File: config.mk
export PLATFORM = ihp-sg13g2
export DESIGN_NAME = undo_log_writer
export DESIGN_NICKNAME = d
export VERILOG_FILES = /design/src/rtl/undo_log_writer.sv
export SDC_FILE = /design/constraint.sdc
export NUM_CORES = 1
export LEC_CHECK = 0
export ABC_AREA = 1
export ABC_CLOCK_PERIOD_IN_PS = 4100
export BUFFER_PORTS_ARGS = -buffer_cell sg13g2_buf_2
export CELL_PAD_IN_SITES_DETAIL_PLACEMENT = 1
export CELL_PAD_IN_SITES_GLOBAL_PLACEMENT = 1
export CORE_UTILIZATION = 49
export DETAILED_ROUTE_END_ITERATION = 8
export HOLD_SLACK_MARGIN = 0.06
export PLACE_DENSITY_LB_ADDON = 0.08
export SYNTH_ARGS = -nofsm -noshare
export SYNTH_HDL_FRONTEND = slang
export SYNTH_SLANG_ARGS = --single-unit
File: constraint.sdc
create_clock -name ap_clk -period 4.1 [get_ports ap_clk]
set_clock_uncertainty 0.1 [all_clocks]
set_input_delay 0.41 -clock ap_clk [delete_from_list [all_inputs] [get_ports ap_clk]]
set_output_delay 0.41 -clock ap_clk [all_outputs]
set_load 0.01 [all_outputs]
File: src/rtl/undo_log_writer.sv
// undo_log_writer
//   Takes the undo-log entries emitted by a task core ({old data, address}),
//   buffers them in a small FIFO and writes each one to the core's private
//   undo-log region as a 2-beat AXI write burst: beat 0 carries the address,
//   beat 1 the old data. Slot n of the region lives at log_base + n*8.
//   Keeps a per-task entry count and reports when everything has drained.
//
// Ports
//   ap_clk, ap_rst_n          clock, asynchronous active-low reset
//   undo_log_entry[_ap_vld/_ap_rdy]  entry ingress, accepted on vld & rdy
//   log_base                  byte base of the log region (stable until drained)
//   task_begin                one-cycle pulse: restart the log for a new task
//   drained                   nothing buffered, no burst in flight, no pending clear
//   log_count                 entries written or dropped since last clear (saturating)
//   overflow, resp_err        sticky flags since last clear
//   m_axi_l1_V_*              AXI write-address, write-data and write-response channels
module undo_log_writer #(
  parameter int UNDO_LOG_ADDR_WIDTH = 32,
  parameter int UNDO_LOG_DATA_WIDTH = 32,
  parameter int FIFO_DEPTH          = 4,
  parameter int MAX_ENTRIES         = 64
) (
  input  logic                                               ap_clk,
  input  logic                                               ap_rst_n,
  input  logic [UNDO_LOG_ADDR_WIDTH+UNDO_LOG_DATA_WIDTH-1:0] undo_log_entry,
  input  logic                                               undo_log_entry_ap_vld,
  output logic                                               undo_log_entry_ap_rdy,
  input  logic [31:0]                                        log_base,
  input  logic                                               task_begin,
  output logic                                               drained,
  output logic [7:0]                                         log_count,
  output logic                                               overflow,
  output logic                                               resp_err,
  output logic                                               m_axi_l1_V_AWVALID,
  input  logic                                               m_axi_l1_V_AWREADY,
  output logic [31:0]                                        m_axi_l1_V_AWADDR,
  output logic [7:0]                                         m_axi_l1_V_AWLEN,
  output logic [2:0]                                         m_axi_l1_V_AWSIZE,
  output logic                                               m_axi_l1_V_WVALID,
  input  logic                                               m_axi_l1_V_WREADY,
  output logic [31:0]                                        m_axi_l1_V_WDATA,
  output logic [3:0]                                         m_axi_l1_V_WSTRB,
  output logic                                               m_axi_l1_V_WLAST,
  input  logic                                               m_axi_l1_V_BVALID,
  output logic                                               m_axi_l1_V_BREADY,
  input  logic [1:0]                                         m_axi_l1_V_BRESP
);

  localparam int ENTRY_W = UNDO_LOG_ADDR_WIDTH + UNDO_LOG_DATA_WIDTH;
  localparam int PTR_W   = $clog2(FIFO_DEPTH);
  localparam int IDX_W   = $clog2(MAX_ENTRIES) + 1;
  localparam logic [IDX_W-1:0] MAX_IDX = IDX_W'(MAX_ENTRIES);
  localparam logic [PTR_W:0]   PTR_ONE = (PTR_W+1)'(1);
  localparam logic [IDX_W-1:0] IDX_ONE = IDX_W'(1);

  typedef enum logic [2:0] {S_IDLE, S_ADDR, S_DATA0, S_DATA1, S_RESP} state_t;

  state_t state_reg, state_next;

  // Entry buffer; pointers carry one extra wrap bit to tell full from empty.
  logic [ENTRY_W-1:0] fifo_mem [FIFO_DEPTH];
  logic [PTR_W:0]     wr_ptr_reg, rd_ptr_reg;
  // Write pointer captured at task_begin: entries before it belong to the
  // old task and must be written before the clear is applied.
  logic [PTR_W:0]     clear_ptr_reg;
  logic               pending_reg;
  logic [IDX_W-1:0]   index_reg;
  logic [7:0]         log_count_reg;
  logic               overflow_reg;
  logic               resp_err_reg;

  logic fifo_empty, fifo_full, push, pop;
  logic slot_free, clear_hit, drop, done;
  logic [ENTRY_W-1:0]             head;
  logic [UNDO_LOG_ADDR_WIDTH-1:0] head_addr;
  logic [UNDO_LOG_DATA_WIDTH-1:0] head_data;

  assign fifo_empty = (wr_ptr_reg == rd_ptr_reg);
  assign fifo_full  = (wr_ptr_reg[PTR_W] != rd_ptr_reg[PTR_W]) &&
                      (wr_ptr_reg[PTR_W-1:0] == rd_ptr_reg[PTR_W-1:0]);
  assign push       = undo_log_entry_ap_vld && !fifo_full;
  assign pop        = drop || done;
  assign slot_free  = (index_reg < MAX_IDX);

  // The head is held in the FIFO until its write response arrives.
  assign head      = fifo_mem[rd_ptr_reg[PTR_W-1:0]];
  assign head_addr = head[UNDO_LOG_ADDR_WIDTH-1:0];
  assign head_data = head[ENTRY_W-1:UNDO_LOG_ADDR_WIDTH];

  always_ff @(posedge ap_clk) begin
    if (push) fifo_mem[wr_ptr_reg[PTR_W-1:0]] <= undo_log_entry;
  end

  // State register
  always_ff @(posedge ap_clk or negedge ap_rst_n) begin
    if (!ap_rst_n) state_reg <= S_IDLE;
    else           state_reg <= state_next;
  end

  // Next-state logic and per-cycle strobes
  always_comb begin
    state_next = state_reg;
    clear_hit  = 1'b0;
    drop       = 1'b0;
    done       = 1'b0;
    case (state_reg)
      S_IDLE: begin
        // A deferred clear fires once every old-task entry has left; a fresh
        // task_begin with nothing buffered clears immediately.
        if (pending_reg) clear_hit = (rd_ptr_reg == clear_ptr_reg);
        else             clear_hit = task_begin && fifo_empty;
        if (!clear_hit) begin
          if (!fifo_empty) begin
            if (slot_free) state_next = S_ADDR;
            else           drop       = 1'b1;
          end else if (push && slot_free) begin
            // Start on the entry being written this cycle so the address
            // phase can begin the cycle right after the push.
            state_next = S_ADDR;
          end
        end
      end
      S_ADDR:  if (m_axi_l1_V_AWREADY) state_next = S_DATA0;
      S_DATA0: if (m_axi_l1_V_WREADY)  state_next = S_DATA1;
      S_DATA1: if (m_axi_l1_V_WREADY)  state_next = S_RESP;
      S_RESP: begin
        if (m_axi_l1_V_BVALID) begin
          done       = 1'b1;
          state_next = S_IDLE;
        end
      end
      default: state_next = S_IDLE;
    endcase
  end

  // Output logic
  always_comb begin
    m_axi_l1_V_AWVALID = 1'b0;
    m_axi_l1_V_WVALID  = 1'b0;
    m_axi_l1_V_WLAST   = 1'b0;
    m_axi_l1_V_WDATA   = 32'd0;
    m_axi_l1_V_BREADY  = 1'b0;
    case (state_reg)
      S_ADDR:  m_axi_l1_V_AWVALID = 1'b1;
      S_DATA0: begin
        m_axi_l1_V_WVALID = 1'b1;
        m_axi_l1_V_WDATA  = 32'(head_addr);
      end
      S_DATA1: begin
        m_axi_l1_V_WVALID = 1'b1;
        m_axi_l1_V_WLAST  = 1'b1;
        m_axi_l1_V_WDATA  = 32'(head_data);
      end
      S_RESP:  m_axi_l1_V_BREADY = 1'b1;
      default: ;
    endcase
  end

  assign m_axi_l1_V_AWADDR = log_base + 32'({index_reg, 3'b000});
  assign m_axi_l1_V_AWLEN  = 8'd1;
  assign m_axi_l1_V_AWSIZE = 3'b010;
  assign m_axi_l1_V_WSTRB  = 4'hF;

  // Pointers, log index, counters and sticky flags
  always_ff @(posedge ap_clk or negedge ap_rst_n) begin
    if (!ap_rst_n) begin
      wr_ptr_reg    <= '0;
      rd_ptr_reg    <= '0;
      clear_ptr_reg <= '0;
      pending_reg   <= 1'b0;
      index_reg     <= '0;
      log_count_reg <= 8'd0;
      overflow_reg  <= 1'b0;
      resp_err_reg  <= 1'b0;
    end else begin
      if (push) wr_ptr_reg <= wr_ptr_reg + PTR_ONE;
      if (pop)  rd_ptr_reg <= rd_ptr_reg + PTR_ONE;

      if (clear_hit) begin
        index_reg     <= '0;
        log_count_reg <= 8'd0;
        overflow_reg  <= 1'b0;
        resp_err_reg  <= 1'b0;
      end else begin
        if (done) begin
          index_reg <= index_reg + IDX_ONE;
          if (m_axi_l1_V_BRESP != 2'b00) resp_err_reg <= 1'b1;
        end
        if (drop) overflow_reg <= 1'b1;
        if (pop && (log_count_reg != 8'hFF)) log_count_reg <= log_count_reg + 8'd1;
      end

      if (clear_hit) pending_reg <= 1'b0;
      // A task_begin that cannot clear right now is remembered together with
      // the boundary between old-task and new-task entries.
      if (task_begin && !(clear_hit && fifo_empty)) begin
        pending_reg   <= 1'b1;
        clear_ptr_reg <= wr_ptr_reg;
      end
    end
  end

  assign undo_log_entry_ap_rdy = !fifo_full;
  assign drained   = fifo_empty && (state_reg == S_IDLE) && !pending_reg;
  assign log_count = log_count_reg;
  assign overflow  = overflow_reg;
  assign resp_err  = resp_err_reg;

endmodule

File: ihp-sg13g2_excerpts/config.mk
# Excerpt of ihp-sg13g2/config.mk
# A value set with ?= is a default, which the design's own settings replace.
export DONT_USE_CELLS += \
sg13g2_lgcp_1 \
sg13g2_sighold \
sg13g2_slgcp_1 \
sg13g2_dfrbp_2
export MIN_ROUTING_LAYER    ?= Metal2
export MAX_ROUTING_LAYER    ?= Metal5
File: ihp-sg13g2_excerpts/tech.lef
# Excerpt of ihp-sg13g2/lef/sg13g2_tech.lef
LAYER Metal2
  TYPE ROUTING ;
  DIRECTION VERTICAL ;
  PITCH 0.48 ;
  WIDTH 0.20 ;
END Metal2
LAYER Metal3
  TYPE ROUTING ;
  DIRECTION HORIZONTAL ;
  PITCH 0.42 ;
  WIDTH 0.20 ;
END Metal3
LAYER Metal4
  TYPE ROUTING ;
  DIRECTION VERTICAL ;
  PITCH 0.48 ;
  WIDTH 0.20 ;
END Metal4
LAYER Metal5
  TYPE ROUTING ;
  DIRECTION HORIZONTAL ;
  PITCH 0.42 ;
  WIDTH 0.20 ;
END Metal5
# Excerpt of ihp-sg13g2/lef/sg13g2_stdcell.lef
SITE CoreSite
  CLASS CORE ;
  SIZE 0.48 BY 3.78 ;
END CoreSite
File: ihp-sg13g2_excerpts/setRC.tcl
# Excerpt of ihp-sg13g2/setRC.tcl
# kohm/um and pF/um, for estimates until the routed wires are extracted.
set_layer_rc -layer Metal2 -resistance 2.53519E-03 -capacitance 1.69121E-04
set_layer_rc -layer Metal3 -resistance 1.54329E-03 -capacitance 1.82832E-04
set_layer_rc -layer Metal4 -resistance 6.31424E-04 -capacitance 1.66454E-04
set_layer_rc -layer Metal5 -resistance 6.84051E-04 -capacitance 8.57431E-05
set_wire_rc -signal -resistance 2.07259E-03 -capacitance 1.73072E-04
set_wire_rc -clock -resistance 2.48603E-03 -capacitance 1.44812E-04
File: ihp-sg13g2_excerpts/cells.lib
/* An excerpt, not the whole library; the values are those that the flow read. Cells: for some kinds
   of gate, the type with the most total area after synthesis of the first run. It also covers part
   of the worst setup path after layout of the first run. Some of that path's arcs have their delay
   table, with only the index points near the path's slews and loads. Everything else is left out.
   */
/* ihp-sg13g2/lib/sg13g2_stdcell_typ_1p20V_25C.lib */
library (sg13g2_stdcell_typ_1p20V_25C) {
  delay_model : table_lookup;
  capacitive_load_unit (1,pf);
  leakage_power_unit : "1pW";
  time_unit : "1ns";
  voltage_unit : "1V";
  nom_temperature : 25;
  nom_voltage : 1.2;
  operating_conditions (sg13g2_stdcell_typ_1p20V_25C) {
    process : 1;
    temperature : 25;
    voltage : 1.2;
  }
  lu_table_template (TIMING_DELAY_7x7ds1) {
    variable_1 : input_net_transition;
    variable_2 : total_output_net_capacitance;
  }
  cell (sg13g2_a21oi_1) {
    area : 9.072;
    cell_leakage_power : 114.477;
    pin (Y) {
      direction : "output";
      function : "!((A1*A2)+B1)";
    }
    pin (A1) {
      direction : "input";
      capacitance : 0.00301392;
    }
    pin (A2) {
      direction : "input";
      capacitance : 0.00304949;
    }
    pin (B1) {
      direction : "input";
      capacitance : 0.00287829;
    }
  }
  cell (sg13g2_buf_1) {
    area : 7.2576;
    cell_leakage_power : 110.317;
    pin (X) {
      direction : "output";
      function : "A";
    }
    pin (A) {
      direction : "input";
      capacitance : 0.00226339;
    }
  }
  cell (sg13g2_dfrbpq_1) {
    area : 48.9888;
    cell_leakage_power : 510.516;
    pin (Q) {
      direction : "output";
      function : "IQ";
      timing () {
        related_pin : "CLK";
        timing_sense : non_unate;
        timing_type : rising_edge;
        cell_rise (TIMING_DELAY_7x7ds1) {
          index_1 ("0.0186, 0.0966");
          index_2 ("0.001, 0.0234");
          values ( \
            "0.156312, 0.221556", \
            "0.193883, 0.259702" \
          );
        }
      }
    }
    pin (CLK) {
      direction : "input";
      capacitance : 0.00276968;
    }
    pin (D) {
      direction : "input";
      capacitance : 0.00141962;
    }
    pin (RESET_B) {
      direction : "input";
      capacitance : 0.00508666;
    }
    ff (IQ,IQN) {
      clear : "RESET_B'";
      clocked_on : "CLK";
      next_state : "D";
    }
  }
  cell (sg13g2_nand2_1) {
    area : 7.2576;
    cell_leakage_power : 81.2456;
    pin (Y) {
      direction : "output";
      function : "!(A*B)";
    }
    pin (A) {
      direction : "input";
      capacitance : 0.00288593;
    }
    pin (B) {
      direction : "input";
      capacitance : 0.00297812;
    }
  }
  cell (sg13g2_nand4_1) {
    area : 10.8864;
    pin (Y) {
      direction : "output";
      function : "!(A*B*C*D)";
      timing () {
        related_pin : "A";
        timing_sense : negative_unate;
        timing_type : combinational;
        cell_fall (TIMING_DELAY_7x7ds1) {
          index_1 ("0.0186, 0.0966, 0.174, 0.3294");
          index_2 ("0.001, 0.0234, 0.039");
          values ( \
            "0.0571422, 0.23621, 0.358715", \
            "0.0832838, 0.269501, 0.392465", \
            "0.101703, 0.302745, 0.426483", \
            "0.128065, 0.362824, 0.492718" \
          );
        }
      }
    }
    pin (A) {
      direction : "input";
      capacitance : 0.00287103;
    }
    pin (B) {
      direction : "input";
      capacitance : 0.00301034;
    }
    pin (C) {
      direction : "input";
      capacitance : 0.00302907;
    }
    pin (D) {
      direction : "input";
      capacitance : 0.00299934;
    }
  }
  cell (sg13g2_nor3_2) {
    area : 16.3296;
    pin (Y) {
      direction : "output";
      function : "!(A+B+C)";
      timing () {
        related_pin : "C";
        timing_sense : negative_unate;
        timing_type : combinational;
        cell_rise (TIMING_DELAY_7x7ds1) {
          index_1 ("0.174, 0.3294");
          index_2 ("0.001, 0.0468, 0.078");
          values ( \
            "0.0837911, 0.313448, 0.451341", \
            "0.103388, 0.372808, 0.514885" \
          );
        }
      }
    }
    pin (A) {
      direction : "input";
      capacitance : 0.00575969;
    }
    pin (B) {
      direction : "input";
      capacitance : 0.0057518;
    }
    pin (C) {
      direction : "input";
      capacitance : 0.00557185;
    }
  }
  cell (sg13g2_o21ai_1) {
    area : 9.072;
    cell_leakage_power : 126.64;
    pin (Y) {
      direction : "output";
      function : "!((A1+A2)*B1)";
      timing () {
        related_pin : "A1";
        timing_sense : negative_unate;
        timing_type : combinational;
        cell_rise (TIMING_DELAY_7x7ds1) {
          index_1 ("0.0186, 0.0966");
          index_2 ("0.001, 0.0234, 0.039");
          values ( \
            "0.0668415, 0.223627, 0.330984", \
            "0.0953483, 0.256032, 0.363672" \
          );
        }
      }
    }
    pin (A1) {
      direction : "input";
      capacitance : 0.00337155;
    }
    pin (A2) {
      direction : "input";
      capacitance : 0.0033406;
    }
    pin (B1) {
      direction : "input";
      capacitance : 0.00320963;
    }
  }
}
# [Use of the excerpt's cells after synthesis of the first run]
[synth_cell_usage] cell_type="dfrbpq_1" count=286 total_area_um2=14010.8
[synth_cell_usage] cell_type="o21ai_1" count=268 total_area_um2=2431.3
[synth_cell_usage] cell_type="nand2_1" count=301 total_area_um2=2184.5
[synth_cell_usage] cell_type="buf_1" count=121 total_area_um2=878.2
[synth_cell_usage] cell_type="a21oi_1" count=82 total_area_um2=743.9
[synth_cell_usage] cell_type="nand4_1" count=5 total_area_um2=54.4
[synth_cell_usage] cell_type="nor3_2" count=3 total_area_um2=49.0
[synth_cell_usage] cell_type="types not in the excerpt (19)" count=524 total_area_um2=4611.6
[synth_cell_usage] cell_type="total" count=1590 total_area_um2=24963.7

# [Worst setup path after layout of the first run, arc by arc]
# With extracted wires. A load is pins plus wire; the timer also models wire resistance, so a delay can differ from the table's value at that load.
[layout_launch] path_type="flip-flop to output port" launch_clk_at_ns=0.3044
[layout_path_arcs] cell_type="dfrbpq_1" pins="CLK to Q" edges="rise to rise" wire_delay_in_ns=0.0000 in_slew_ns=0.0256 fanout=4 load_cap_pF=0.0213 arc_delay_ns=0.2186 t_out_ns=0.5230
[layout_path_arcs] cell_type="nand2_2" pins="A to Y" edges="rise to fall" wire_delay_in_ns=0.0002 in_slew_ns=0.0934 fanout=2 load_cap_pF=0.0119 arc_delay_ns=0.0765 t_out_ns=0.5996
[layout_path_arcs] cell_type="o21ai_1" pins="A1 to Y" edges="fall to rise" wire_delay_in_ns=0.0001 in_slew_ns=0.0575 fanout=2 load_cap_pF=0.0126 arc_delay_ns=0.1633 t_out_ns=0.7631
[layout_path_arcs] cell_type="nand2_2" pins="A to Y" edges="rise to fall" wire_delay_in_ns=0.0000 in_slew_ns=0.1602 fanout=2 load_cap_pF=0.0126 arc_delay_ns=0.0939 t_out_ns=0.8570
[layout_path_arcs] cell_type="nand2_2" pins="A to Y" edges="fall to rise" wire_delay_in_ns=0.0002 in_slew_ns=0.0695 fanout=2 load_cap_pF=0.0102 arc_delay_ns=0.0490 t_out_ns=0.9062
[layout_path_arcs] cell_type="nand3_1" pins="A to Y" edges="rise to fall" wire_delay_in_ns=0.0000 in_slew_ns=0.0390 fanout=2 load_cap_pF=0.0110 arc_delay_ns=0.1125 t_out_ns=1.0188
[layout_path_arcs] cell_type="nand2_2" pins="A to Y" edges="fall to rise" wire_delay_in_ns=0.0002 in_slew_ns=0.1182 fanout=1 load_cap_pF=0.0071 arc_delay_ns=0.0544 t_out_ns=1.0734
[layout_path_arcs] cell_type="nand2_2" pins="A to Y" edges="rise to fall" wire_delay_in_ns=0.0001 in_slew_ns=0.0424 fanout=2 load_cap_pF=0.0130 arc_delay_ns=0.0622 t_out_ns=1.1356
[layout_path_arcs] cell_type="nand2_2" pins="A to Y" edges="fall to rise" wire_delay_in_ns=0.0001 in_slew_ns=0.0525 fanout=5 load_cap_pF=0.0196 arc_delay_ns=0.0596 t_out_ns=1.1953
[layout_path_arcs] cell_type="nand4_1" pins="A to Y" edges="rise to fall" wire_delay_in_ns=0.0001 in_slew_ns=0.0607 fanout=3 load_cap_pF=0.0174 arc_delay_ns=0.2051 t_out_ns=1.4005
[layout_path_arcs] cell_type="nor3_2" pins="C to Y" edges="fall to rise" wire_delay_in_ns=0.0002 in_slew_ns=0.2189 fanout=4 load_cap_pF=0.0173 arc_delay_ns=0.1752 t_out_ns=1.5759
[layout_path_arcs] cell_type="nand4_1" pins="A to Y" edges="rise to fall" wire_delay_in_ns=0.0001 in_slew_ns=0.1615 fanout=3 load_cap_pF=0.0174 arc_delay_ns=0.2439 t_out_ns=1.8199
[layout_path_arcs] cell_type="nor3_2" pins="C to Y" edges="fall to rise" wire_delay_in_ns=0.0002 in_slew_ns=0.2299 fanout=6 load_cap_pF=0.0262 arc_delay_ns=0.2249 t_out_ns=2.0450
[layout_path_arcs] cell_type="nand4_1" pins="A to Y" edges="rise to fall" wire_delay_in_ns=0.0003 in_slew_ns=0.2151 fanout=4 load_cap_pF=0.0259 arc_delay_ns=0.3386 t_out_ns=2.3839
[layout_path_arcs] cell_type="nor2_2" pins="B to Y" edges="fall to rise" wire_delay_in_ns=0.0003 in_slew_ns=0.3190 fanout=4 load_cap_pF=0.0222 arc_delay_ns=0.1951 t_out_ns=2.5793
[layout_path_arcs] cell_type="nand3_1" pins="A to Y" edges="rise to fall" wire_delay_in_ns=0.0002 in_slew_ns=0.1672 fanout=1 load_cap_pF=0.0058 arc_delay_ns=0.1196 t_out_ns=2.6991
[layout_path_arcs] cell_type="nand2_1" pins="A to Y" edges="fall to rise" wire_delay_in_ns=0.0001 in_slew_ns=0.0926 fanout=1 load_cap_pF=0.0063 arc_delay_ns=0.0625 t_out_ns=2.7617
[layout_path_arcs] cell_type="nand2_1" pins="A to Y" edges="rise to fall" wire_delay_in_ns=0.0001 in_slew_ns=0.0481 fanout=1 load_cap_pF=0.0073 arc_delay_ns=0.0670 t_out_ns=2.8288
[layout_path_arcs] cell_type="buf_2" pins="A to X" edges="fall to fall" wire_delay_in_ns=0.0001 in_slew_ns=0.0560 fanout=1 load_cap_pF=0.0177 arc_delay_ns=0.1009 t_out_ns=2.9298
[layout_capture] t_arrival_ns=2.9302 t_required_ns=3.5900 slack_ns=0.6598

==> impl_metrics.yaml, run 1 <==
run_status:
  status: "finished, final reports clean"
logic_synthesis:
  synth_most_common_cell: "nand2_1"
  synth_cell_types: 26
  syn-cell-area_um2: 25000
  ys_ff_latch: 286
  ys.flop_type: "dfrbpq_1"
  yosysSeqAreaShare_pct: 56.1
  post_synth.cell_area_avg_um2: 15.7
  synthTopCellsByArea: "dfrbpq_1 56%, o21ai_1 9.7%, nand2_1 8.8%"
  syn_inst: 1590
  yosysTopAreaCellShare_pct: 56.1
  yosysTopAreaCell: "dfrbpq_1"
  ys_warn_count: 1
  synth_common_cells: "301 x nand2_1, 286 x dfrbpq_1, 268 x o21ai_1"
timing:
  drv_fanout: 0
  max_slew_margin_pct: 82.3
  hold_violations: 0
  grt_setup_unrepaired: "false"
  fin_crit_sh_pct: 83.9
  hold_slack_ps: 186
  fin_tns_setup_ps: 0
  setup_viol: 0
  min_period_ps: 3440
  tightestPinTransition_ps: 444
  slew_viol_final: 0
  fmax_mhz: 291
global_route:
  grt_pass1_wl_um: 88800
  track_usage_pct: 11.0
  overflow: 0
  antenna_found_initial: 0
  grt_max_degree: 9
  first_global_vias: 12700
run:
  drv_cap: 0
cts:
  clock_path_buffers: 3
  cts_tree: "done"
  cts-root-buf: "buf_8"
  holdBufCountCts: 0
  clock_latency_ps: 310
  cts_setup_buffers: 0
  clkTransAtPathRegs_ps: 30
  cts_buffers: 45
  htreeDepth: 3
  cts_sinks: 286
  ctsResizeCount: 0
finish:
  final_nets: 2211
  diodes: 0
  n_fill_cell: 3403
  syn_to_final_growth_pct: 23.1
  largest_register_ffs: 256
  drive_gt1_share_pct: 11.3
  multi_input_area_um2: 9460
  final_core_util_pct: 61.2
  ff_latch_area_um2: 14000
  design_area_um2: 30700
setup_path:
  required_ps: 3590
  crit_buf_inv: 1
  cp.arrival_ps: 2930
  crit_top_cell: "nand2_2"
  end_kind: "output port"
  cpMaxStageDelayCell: "nand4_1"
  worstPathMaxFanout: 6
  start_kind: "register"
  crit_chain: "nand2_2 > o21ai_1 > nand2_2 > nand2_2 > nand3_1 > nand2_2 > nand2_2 > nand2_2 > nand4_1 > nor3_2 > nand4_1 > nor3_2 > nand4_1 > nor2_2 > nand3_1 > nand2_1 > nand2_1 > buf_2"
  crit_family: "simple AND/OR/NAND/NOR gates"
  cpPeakStageDelay_ps: 340
  path_class: "reg2out"
pwr:
  powerDensity_nw_per_um2: 365
  vdd_drop_max_mv: 16.0
  p_leak_uw: 1.18
  power.total_uw: 11200
floorplan:
  die_area_um2: 68000
  die_w_um: 261
  fp.coreArea_um2: 50200
  ioPinCount: 200
  start_util_pct: 49.7
  tap_cells: 0
  die_h_um: 261
  rows: 59
route:
  first_pass_iters: 4
  detail-route-antenna-nets: 0
  wirelength_um: 58000
  route.metal3.wl_um: 24500
  drt_iter0_markers: 471
  avgRoutedWirePerCell_um: 27.5
  wl_metal2_um: 32500
  routed-via-count: 11900
  avgViaCountPerCell: 5.64
  drc: 0
  dr_wl_metal4_um: 920
place:
  place.port_buffers: 178
  place_area_um2: 28700
  hpwlAfterDp_um: 45700
  place_congestion: 0.514
worst_hold_path:
  hp-class: "reg2reg"
==> worst paths after layout <==
check	end	slack, ps	start	depth (start not counted)
max	m_axi_l1_V_AWADDR[30]	660	index_reg[0]$_DFFE_PN0P_	18
min	fifo_mem[0][19]$_DFFE_PP_	190	fifo_mem[0][19]$_DFFE_PP_	2
max reg2reg	log_count[2]$_DFFE_PN0P_	1680	rd_ptr_reg[0]$_DFFE_PN0P_	16
min reg2reg	fifo_mem[0][19]$_DFFE_PP_	190	fifo_mem[0][19]$_DFFE_PP_	2
max in group asynchronous	clear_ptr_reg[2]$_DFFE_PN0P_	3170	ap_rst_n	3
min in group asynchronous	log_count[5]$_DFFE_PN0P_	420	ap_rst_n	2
==> power by group <==
part | internal [µW] | switching (µW)
clock network | 1570 | 836
registers | 5490 | 412
logic | 1130 | 1790
==> cell type report <==
type	instances	share of cell area, %
Sequential cell	286	45.6
Clock buffer	49	6.60
Clock inverter	1	0.0236
Tie cell	271	6.40
Timing Repair Buffer	321	8.63
Multi-Input combinational cell	1071	30.8
Inverter	110	1.95
==> cell families (layout without fill, tap and decap cells) <==
logic type | count (synthesis) | in the layout | share of synthesized area (%)
simple gates | 624 | 624 | 20.5
compound gates | 417 | 417 | 15.7
flops | 286 | 286 | 56.1
buf+inv | 231 | 481 | 5.92
xor+xnor | 29 | 29 | 1.69
other cells | 2 | 271 | 0.0581
mux | 1 | 1 | 0.0727
==> tightest hold or removal path, delay by kind of cell (launching register included) <==
kind | cells | cell delay [ps]
AND/OR/NAND/NOR | 1 | 40
flip-flops | 1 | 170
AO/OA/AOI/OAI | 1 | 40
==> cells in the final DEF, fill, tap and decap left out <==
cell type | netlist | routed
xor2_1 | 9 | 9
a22oi_1 | 65 | 65
and2_1 | 1 | 1
buf_1 | 121 | 143
nand4_1 | 5 | 5
a21oi_1 | 82 | 82
nor2_2 | 2 | 2
nand2b_1 | 135 | 135
nand2_2 | 6 | 6
buf_16 | 0 | 40
dfrbpq_1 | 286 | 286
and3_1 | 1 | 1
inv_1 | 110 | 110
o21ai_1 | 268 | 268
nand3b_1 | 1 | 1
buf_2 | 0 | 178
nor3_1 | 18 | 18
nor3_2 | 3 | 3
nand2_1 | 301 | 301
tiehi | 1 | 262
nor2b_1 | 10 | 10
tielo | 1 | 9
or2_1 | 33 | 33
xnor2_1 | 20 | 20
nor2_1 | 30 | 30
buf_8 | 0 | 9
inv_2 | 0 | 1
mux2_1 | 1 | 1
a221oi_1 | 2 | 2
nand3_1 | 78 | 78
==> metrics by stage <==
step,setup slack [ps],std cells
CTS,674,2109
global route,411,2109
detailed placement,761,2059
floorplan,1330,1859
global placement,977,2059
finish,660,2109
==> routing by layer <==
layer	track usage [%]	share of wire, %	vias up
Metal5	0	0	-
Metal4	0.0445	1.6	0
Metal3	16.9	42	136
Metal2	28.3	56	5510
Metal1	-	-	6243
No activity file was read; power rests on OpenSTA's default activity.
==> run 2: changes to the inputs <==
--- a/config.mk
+++ b/config.mk
@@ -6,11 +6,11 @@
 export NUM_CORES = 1
 export LEC_CHECK = 0
 export ABC_AREA = 1
-export ABC_CLOCK_PERIOD_IN_PS = 4100
+export ABC_CLOCK_PERIOD_IN_PS = 3210
 export BUFFER_PORTS_ARGS = -buffer_cell sg13g2_buf_2
 export CELL_PAD_IN_SITES_DETAIL_PLACEMENT = 1
 export CELL_PAD_IN_SITES_GLOBAL_PLACEMENT = 1
-export CORE_UTILIZATION = 49
+export CORE_UTILIZATION = 46
 export DETAILED_ROUTE_END_ITERATION = 8
 export HOLD_SLACK_MARGIN = 0.06
 export PLACE_DENSITY_LB_ADDON = 0.08
==> constraint.sdc (replaced) <==
create_clock -name ap_clk -period 3.21 [get_ports ap_clk]
set_clock_uncertainty 0.1 [all_clocks]
set_input_delay 0.321 -clock ap_clk [delete_from_list [all_inputs] [get_ports ap_clk]]
set_output_delay 0.321 -clock ap_clk [all_outputs]
set_load 0.01 [all_outputs]
==> run 2 against run 1 <==
  * Total power up 28%
  * Sequential share of layout area down 0.21 points
  * Critical path type unchanged
  * Wire length up 1.9%
  * Non-clock buffer count up 18
  * Sequential power up 28%
  * Die area up 5.6%
  * Final cell count up 0.85%
  * First-iteration DRC count up 17%
  * Largest power group unchanged
  * Combinational power up 28%
  * Critical path depth up 2
  * Core utilization down 3.6 points
  * Global-route usage down 0.40 points
==> impl_metrics.yaml, run 2 (same netlist as run 1, synthesis figures left out) <==
global_route:
  antenna_found_initial: 0
  first_global_vias: 12700
  track_usage_pct: 10.6
  grt_pass1_wl_um: 90500
  grt_max_degree: 9
  overflow: 0
floorplan:
  die_w_um: 268
  fp.coreArea_um2: 53600
  start_util_pct: 46.6
  die_area_um2: 71800
  tap_cells: 0
  die_h_um: 268
  rows: 61
  ioPinCount: 200
timing:
  hold_slack_ps: 132
  hold_violations: 0
  drv_fanout: 0
  min_period_ps: 3040
  setup_viol: 0
  slew_viol_final: 0
  tightestPinTransition_ps: 405
  max_slew_margin_pct: 83.8
  fin_crit_sh_pct: 94.8
  fmax_mhz: 329
  setup_ws_ps: 166
place:
  place_area_um2: 28700
  place_congestion: 0.506
  hpwlAfterDp_um: 46400
  place_ws_ps: 260
  place.port_buffers: 178
pwr:
  powerDensity_nw_per_um2: 465
  power.total_uw: 14400
  p_leak_uw: 1.38
  vdd_drop_max_mv: 13.7
finish:
  drive_gt1_share_pct: 11.5
  n_fill_cell: 3669
  final_core_util_pct: 57.6
  syn_to_final_growth_pct: 23.7
  final_cell_mix: "301 x nand2_1, 285 x dfrbpq_1, 268 x o21ai_1, 262 x tiehi, 182 x buf_2"
  largest_register_ffs: 256
  final_nets: 2229
  diodes: 0
  final_common_cell: "nand2_1"
  design_area_um2: 30900
setup_path:
  worstPathMaxFanout: 5
  path_class: "reg2out"
  cp.arrival_ps: 2620
  end_kind: "output port"
  required_ps: 2790
  start_kind: "register"
route:
  detail-route-antenna-nets: 0
  first_pass_iters: 4
  wirelength_um: 59100
  routed-via-count: 11900
  drc: 0
  drt_iter0_markers: 551
  avgViaCountPerCell: 5.61
  avgRoutedWirePerCell_um: 27.8
cts:
  holdBufCountCts: 0
  cts_tree: "done"
  clock_path_buffers: 3
  clkTransAtPathRegs_ps: 30
  clock_latency_ps: 310
  cts-root-buf: "buf_8"
  cts_sinks: 286
  cts_buffers: 45
  htreeDepth: 3
run_status:
  status: "finished, final reports clean"
worst_hold_path:
  hp-class: "in2reg"
run:
  drv_cap: 0
## run 2: cell count changes in the layout (fill, tap and decap cells not counted)
cell | previous run | this run
nor3_1 | 18 | 17
dfrbpq_1 | 286 | 285
buf_2 | 178 | 182
dfrbpq_2 | 0 | 1
buf_1 | 143 | 157
nor3_2 | 3 | 4
## run 2: what timing repair did
action / 4_1_cts / 5_1_grt
endpoints found under the setup margin: 0 / 8
gates resized for setup: 0 / 3
setup buffers: 0 / 11
## run 2: cell type report
type                            instances  area (µm²)  share of cell area, %
Sequential cell                       286       14000                   45.4
Multi-Input combinational cell       1071        9470                   30.7
Timing Repair Buffer                  339        2790                   9.04
Clock buffer                           49        2030                   6.56
Tie cell                              271        1970                   6.37
Inverter                              110         599                   1.94
Clock inverter                          1        7.26                 0.0235
## run 2: through the flow
stage | TNS, ps | instances
final | 0 | 2127
after global routing | -462 | 2127
after CTS | 0 | 2116
after detailed placement | 0 | 2066
after global placement | 0 | 2066
after floorplan | 0 | 1859
## run 2: worst paths after layout
path | to | cells past startpoint | slack [ps] | from
worst min-delay path | state_reg[1]$_DFFE_PN0P_ | 3 | 130 | m_axi_l1_V_WREADY
worst min register to register | fifo_mem[1][5]$_DFFE_PP_ | 2 | 180 | fifo_mem[1][5]$_DFFE_PP_
worst max-delay path | m_axi_l1_V_AWADDR[26] | 20 | 170 | index_reg[1]$_DFFE_PN0P_
min in group asynchronous | log_count[3]$_DFFE_PN0P_ | 1 | 150 | ap_rst_n
worst max register to register | fifo_mem[1][61]$_DFFE_PP_ | 10 | 1080 | rd_ptr_reg[2]$_DFFE_PN0P_
max in group asynchronous | wr_ptr_reg[2]$_DFFE_PN0P_ | 4 | 2180 | ap_rst_n
## run 2: critical path, stage by stage (launching register included)
cell	delay, ps
dfrbpq_1	210
nor2_2	60
o21ai_1	150
nand2_2	80
nand2_2	40
nand3_1	110
nand2_2	50
nand2_2	60
nand2_2	60
nand4_1	170
nor3_2	170
nand4_1	250
nor3_2	170
buf_1	110
nand4_1	120
buf_2	120
buf_1	80
inv_1	50
a21oi_1	70
nor2_1	70
buf_2	90
## run 2: where the power goes
part | switching (µW) | internal [µW] | total [µW]
Clock | 1070 | 2010 | 3080
Sequential | 537 | 7010 | 7550
Combinational | 2280 | 1450 | 3740
Total | 3890 | 10500 | 14400
## run 2: metal layers
metal / track usage [%] / part of all wire (%) / wire length (µm)
Metal5: 0 / 0.022 / 13
Metal2: 27.4 / 56 / 33000
Metal4: 0 / 1.3 / 768
Metal3: 16.2 / 43 / 25300
==> run 3: changes to the inputs <==
--- a/config.mk
+++ b/config.mk
@@ -7,10 +7,11 @@
 export LEC_CHECK = 0
 export ABC_AREA = 1
 export ABC_CLOCK_PERIOD_IN_PS = 3210
-export BUFFER_PORTS_ARGS = -buffer_cell sg13g2_buf_2
+export BUFFER_PORTS_ARGS = -buffer_cell sg13g2_buf_4
 export CELL_PAD_IN_SITES_DETAIL_PLACEMENT = 1
 export CELL_PAD_IN_SITES_GLOBAL_PLACEMENT = 1
 export CORE_UTILIZATION = 46
+export CTS_BUF_LIST = sg13g2_buf_16
 export DETAILED_ROUTE_END_ITERATION = 8
 export HOLD_SLACK_MARGIN = 0.06
 export PLACE_DENSITY_LB_ADDON = 0.08
==> run 3 against run 2 <==
  * Combinational power up 5%
  * Sequential share of layout area down 1.5 points
  * Flip-flop and latch count unchanged
  * Die area unchanged
  * Highest routed layer unchanged
==> impl_metrics.yaml, run 3 (same netlist as run 1, synthesis figures left out) <==
run_status:
  status: "finished, final reports clean"
finish:
  final_cell_mix: "301 x nand2_1, 286 x dfrbpq_1, 268 x o21ai_1, 262 x tiehi, 179 x buf_4"
  drive_gt1_share_pct: 11.4
  final_common_cell: "nand2_1"
  n_fill_cell: 3581
  syn_to_final_growth_pct: 28.0
  final_core_util_pct: 59.7
  final_nets: 2219
  ff_latch_area_um2: 14000
  largest_register_ffs: 256
  diodes: 0
  multi_input_area_um2: 9460
pwr:
  power.total_uw: 14800
  powerDensity_nw_per_um2: 462
  power.switching_uw: 3940
  p_leak_uw: 1.35
  intPower_uw: 10800
  pwr-share-seq_pct: 51.0
  switching_share_pct: 26.7
  power_frac_comb_pct: 26.5
  power_frac_clock_pct: 22.5
  vdd_drop_max_mv: 11.6
timing:
  fin_tns_setup_ps: 0
  tightestPinTransition_ps: 421
  max_slew_margin_pct: 83.2
  fmax_mhz: 341
  hold_violations: 0
  setup_ws_ps: 275
  hold_slack_ps: 183
  drv_fanout: 0
  setup_viol: 0
  min_period_ps: 2930
  slew_viol_final: 0
  fin_crit_sh_pct: 91.4
global_route:
  overflow: 0
  antenna_found_initial: 0
  grt_max_degree: 9
  track_usage_pct: 10.9
  grt_pass1_wl_um: 92300
  first_global_vias: 12900
route:
  first_pass_iters: 4
  avgViaCountPerCell: 5.70
  drc: 0
  drt_iter0_markers: 582
  detail-route-antenna-nets: 0
  routed-via-count: 12100
  avgRoutedWirePerCell_um: 28.5
  wirelength_um: 60300
setup_path:
  worstPathMaxFanout: 5
  r2r_end: "log_count[6]$_DFFE_PN0P_"
  cpPeakStageDelay_ps: 220
  crit_chain: "nand2_2 > o21ai_1 > nand2_2 > nand2_2 > nand3_1 > nand2_2 > nand2_2 > nand2_2 > nand4_1 > nor3_2 > nand4_1 > buf_2 > nor3_2 > buf_1 > nand4_1 > nor2_1 > nand3_1 > nand2_1 > nand2_1 > buf_4"
  cpMaxStageDelayCell: "dfrbpq_1"
  r2r_cells: 15
  start_kind: "register"
  crit_top_cell: "nand2_2"
  end_kind: "output port"
  r2r_start: "rd_ptr_reg[0]$_DFFE_PN0P_"
  ff2ff_setup_slack_ps: 820
  crit_family: "simple AND/OR/NAND/NOR gates"
  path_class: "reg2out"
  cp.arrival_ps: 2510
  required_ps: 2790
  crit_buf_inv: 3
cts:
  clock_path_buffers: 3
  clkTransAtPathRegs_ps: 20
  holdBufCountCts: 0
  cts_buffers: 45
  htreeDepth: 3
  cts-root-buf: "buf_16"
  clock_latency_ps: 260
  cts_sinks: 286
  cts_tree: "done"
floorplan:
  start_util_pct: 46.6
  fp.coreArea_um2: 53600
  tap_cells: 0
  die_h_um: 268
  ioPinCount: 200
  die_area_um2: 71800
  rows: 61
  die_w_um: 268
worst_hold_path:
  hold_end: "state_reg[1]$_DFFE_PN0P_"
  hp-class: "in2reg"
  min_path_cells: 3
  worstHoldStart: "m_axi_l1_V_WREADY"
place:
  place_ws_ps: 294
  hpwlAfterDp_um: 47200
  place.port_buffers: 178
  place_congestion: 0.506
run:
  drv_cap: 0
## run 3: per-stage QoR
step / cells / cell area, µm²
6_report: 2117 / 32000
5_1_grt: 2117 / 32000
4_1_cts: 2114 / 31900
3_5_place_dp: 2064 / 29700
3_3_place_gp: 2064 / 29700
2_1_floorplan: 1859 / 26900
## run 3: what timing repair did
| item | CTS | global route |
|---|---|---|
| endpoints found under the setup margin | 0 | 5 |
| setup buffers | 0 | 3 |
| resized for setup | 0 | 0 |
## run 3: worst max path at each step
stage,slack (ps),cells past startpoint,from,endpoint
final,280,20,index_reg[0]$_DFFE_PN0P_,m_axi_l1_V_AWADDR[31]
after detailed placement,290,18,log_base[3],m_axi_l1_V_AWADDR[30]
after CTS,160,17,index_reg[0]$_DFFE_PN0P_,m_axi_l1_V_AWADDR[30]
after global placement,380,19,log_base[3],m_axi_l1_V_AWADDR[30]
after global routing,-10,20,index_reg[0]$_DFFE_PN0P_,m_axi_l1_V_AWADDR[31]
after floorplan,620,17,log_base[3],m_axi_l1_V_AWADDR[30]
## run 3: per-layer routing
layer / wire (µm) / GRT usage, % / part of all wire [%]
Metal2: 33900 / 28.0 / 56
Metal3: 25400 / 16.7 / 42
Metal5: 27 / 0 / 0.045
Metal4: 978 / 0 / 1.6
## run 3: cell type report
class                      instances  share of cell area [%]
sequential                       286                    43.8
multi-input combinational       1071                    29.6
timing repair buffer             329                    11.5
clock buffer                      49                    6.95
tie                              271                    6.15
inverter                         110                    1.87
clock inverter                     1                  0.0227
## run 3: worst register-to-register path, stage by stage, from the launching register on
cell and delay (ps):
dfrbpq_1 220, buf_1 160, buf_1 160, inv_1 230
a21oi_1 130, nand4_1 90, o21ai_1 90, nand2_1 120
nand2_1 80, nand2_1 150, inv_1 70, a21oi_1 230
inv_1 90, nor2_1 110, inv_1 70, a221oi_1 140
## run 3: power by group through the flow
stage | Combinational, µW | Sequential (µW) | Clock [µW]
after CTS | 3920 | 7540 | 3340
after floorplan | 2460 | 7390 | 0
after global routing | 4380 | 7650 | 3470
after global placement | 3720 | 7520 | 0
final | 3910 | 7540 | 3330
after detailed placement | 3870 | 7570 | 0
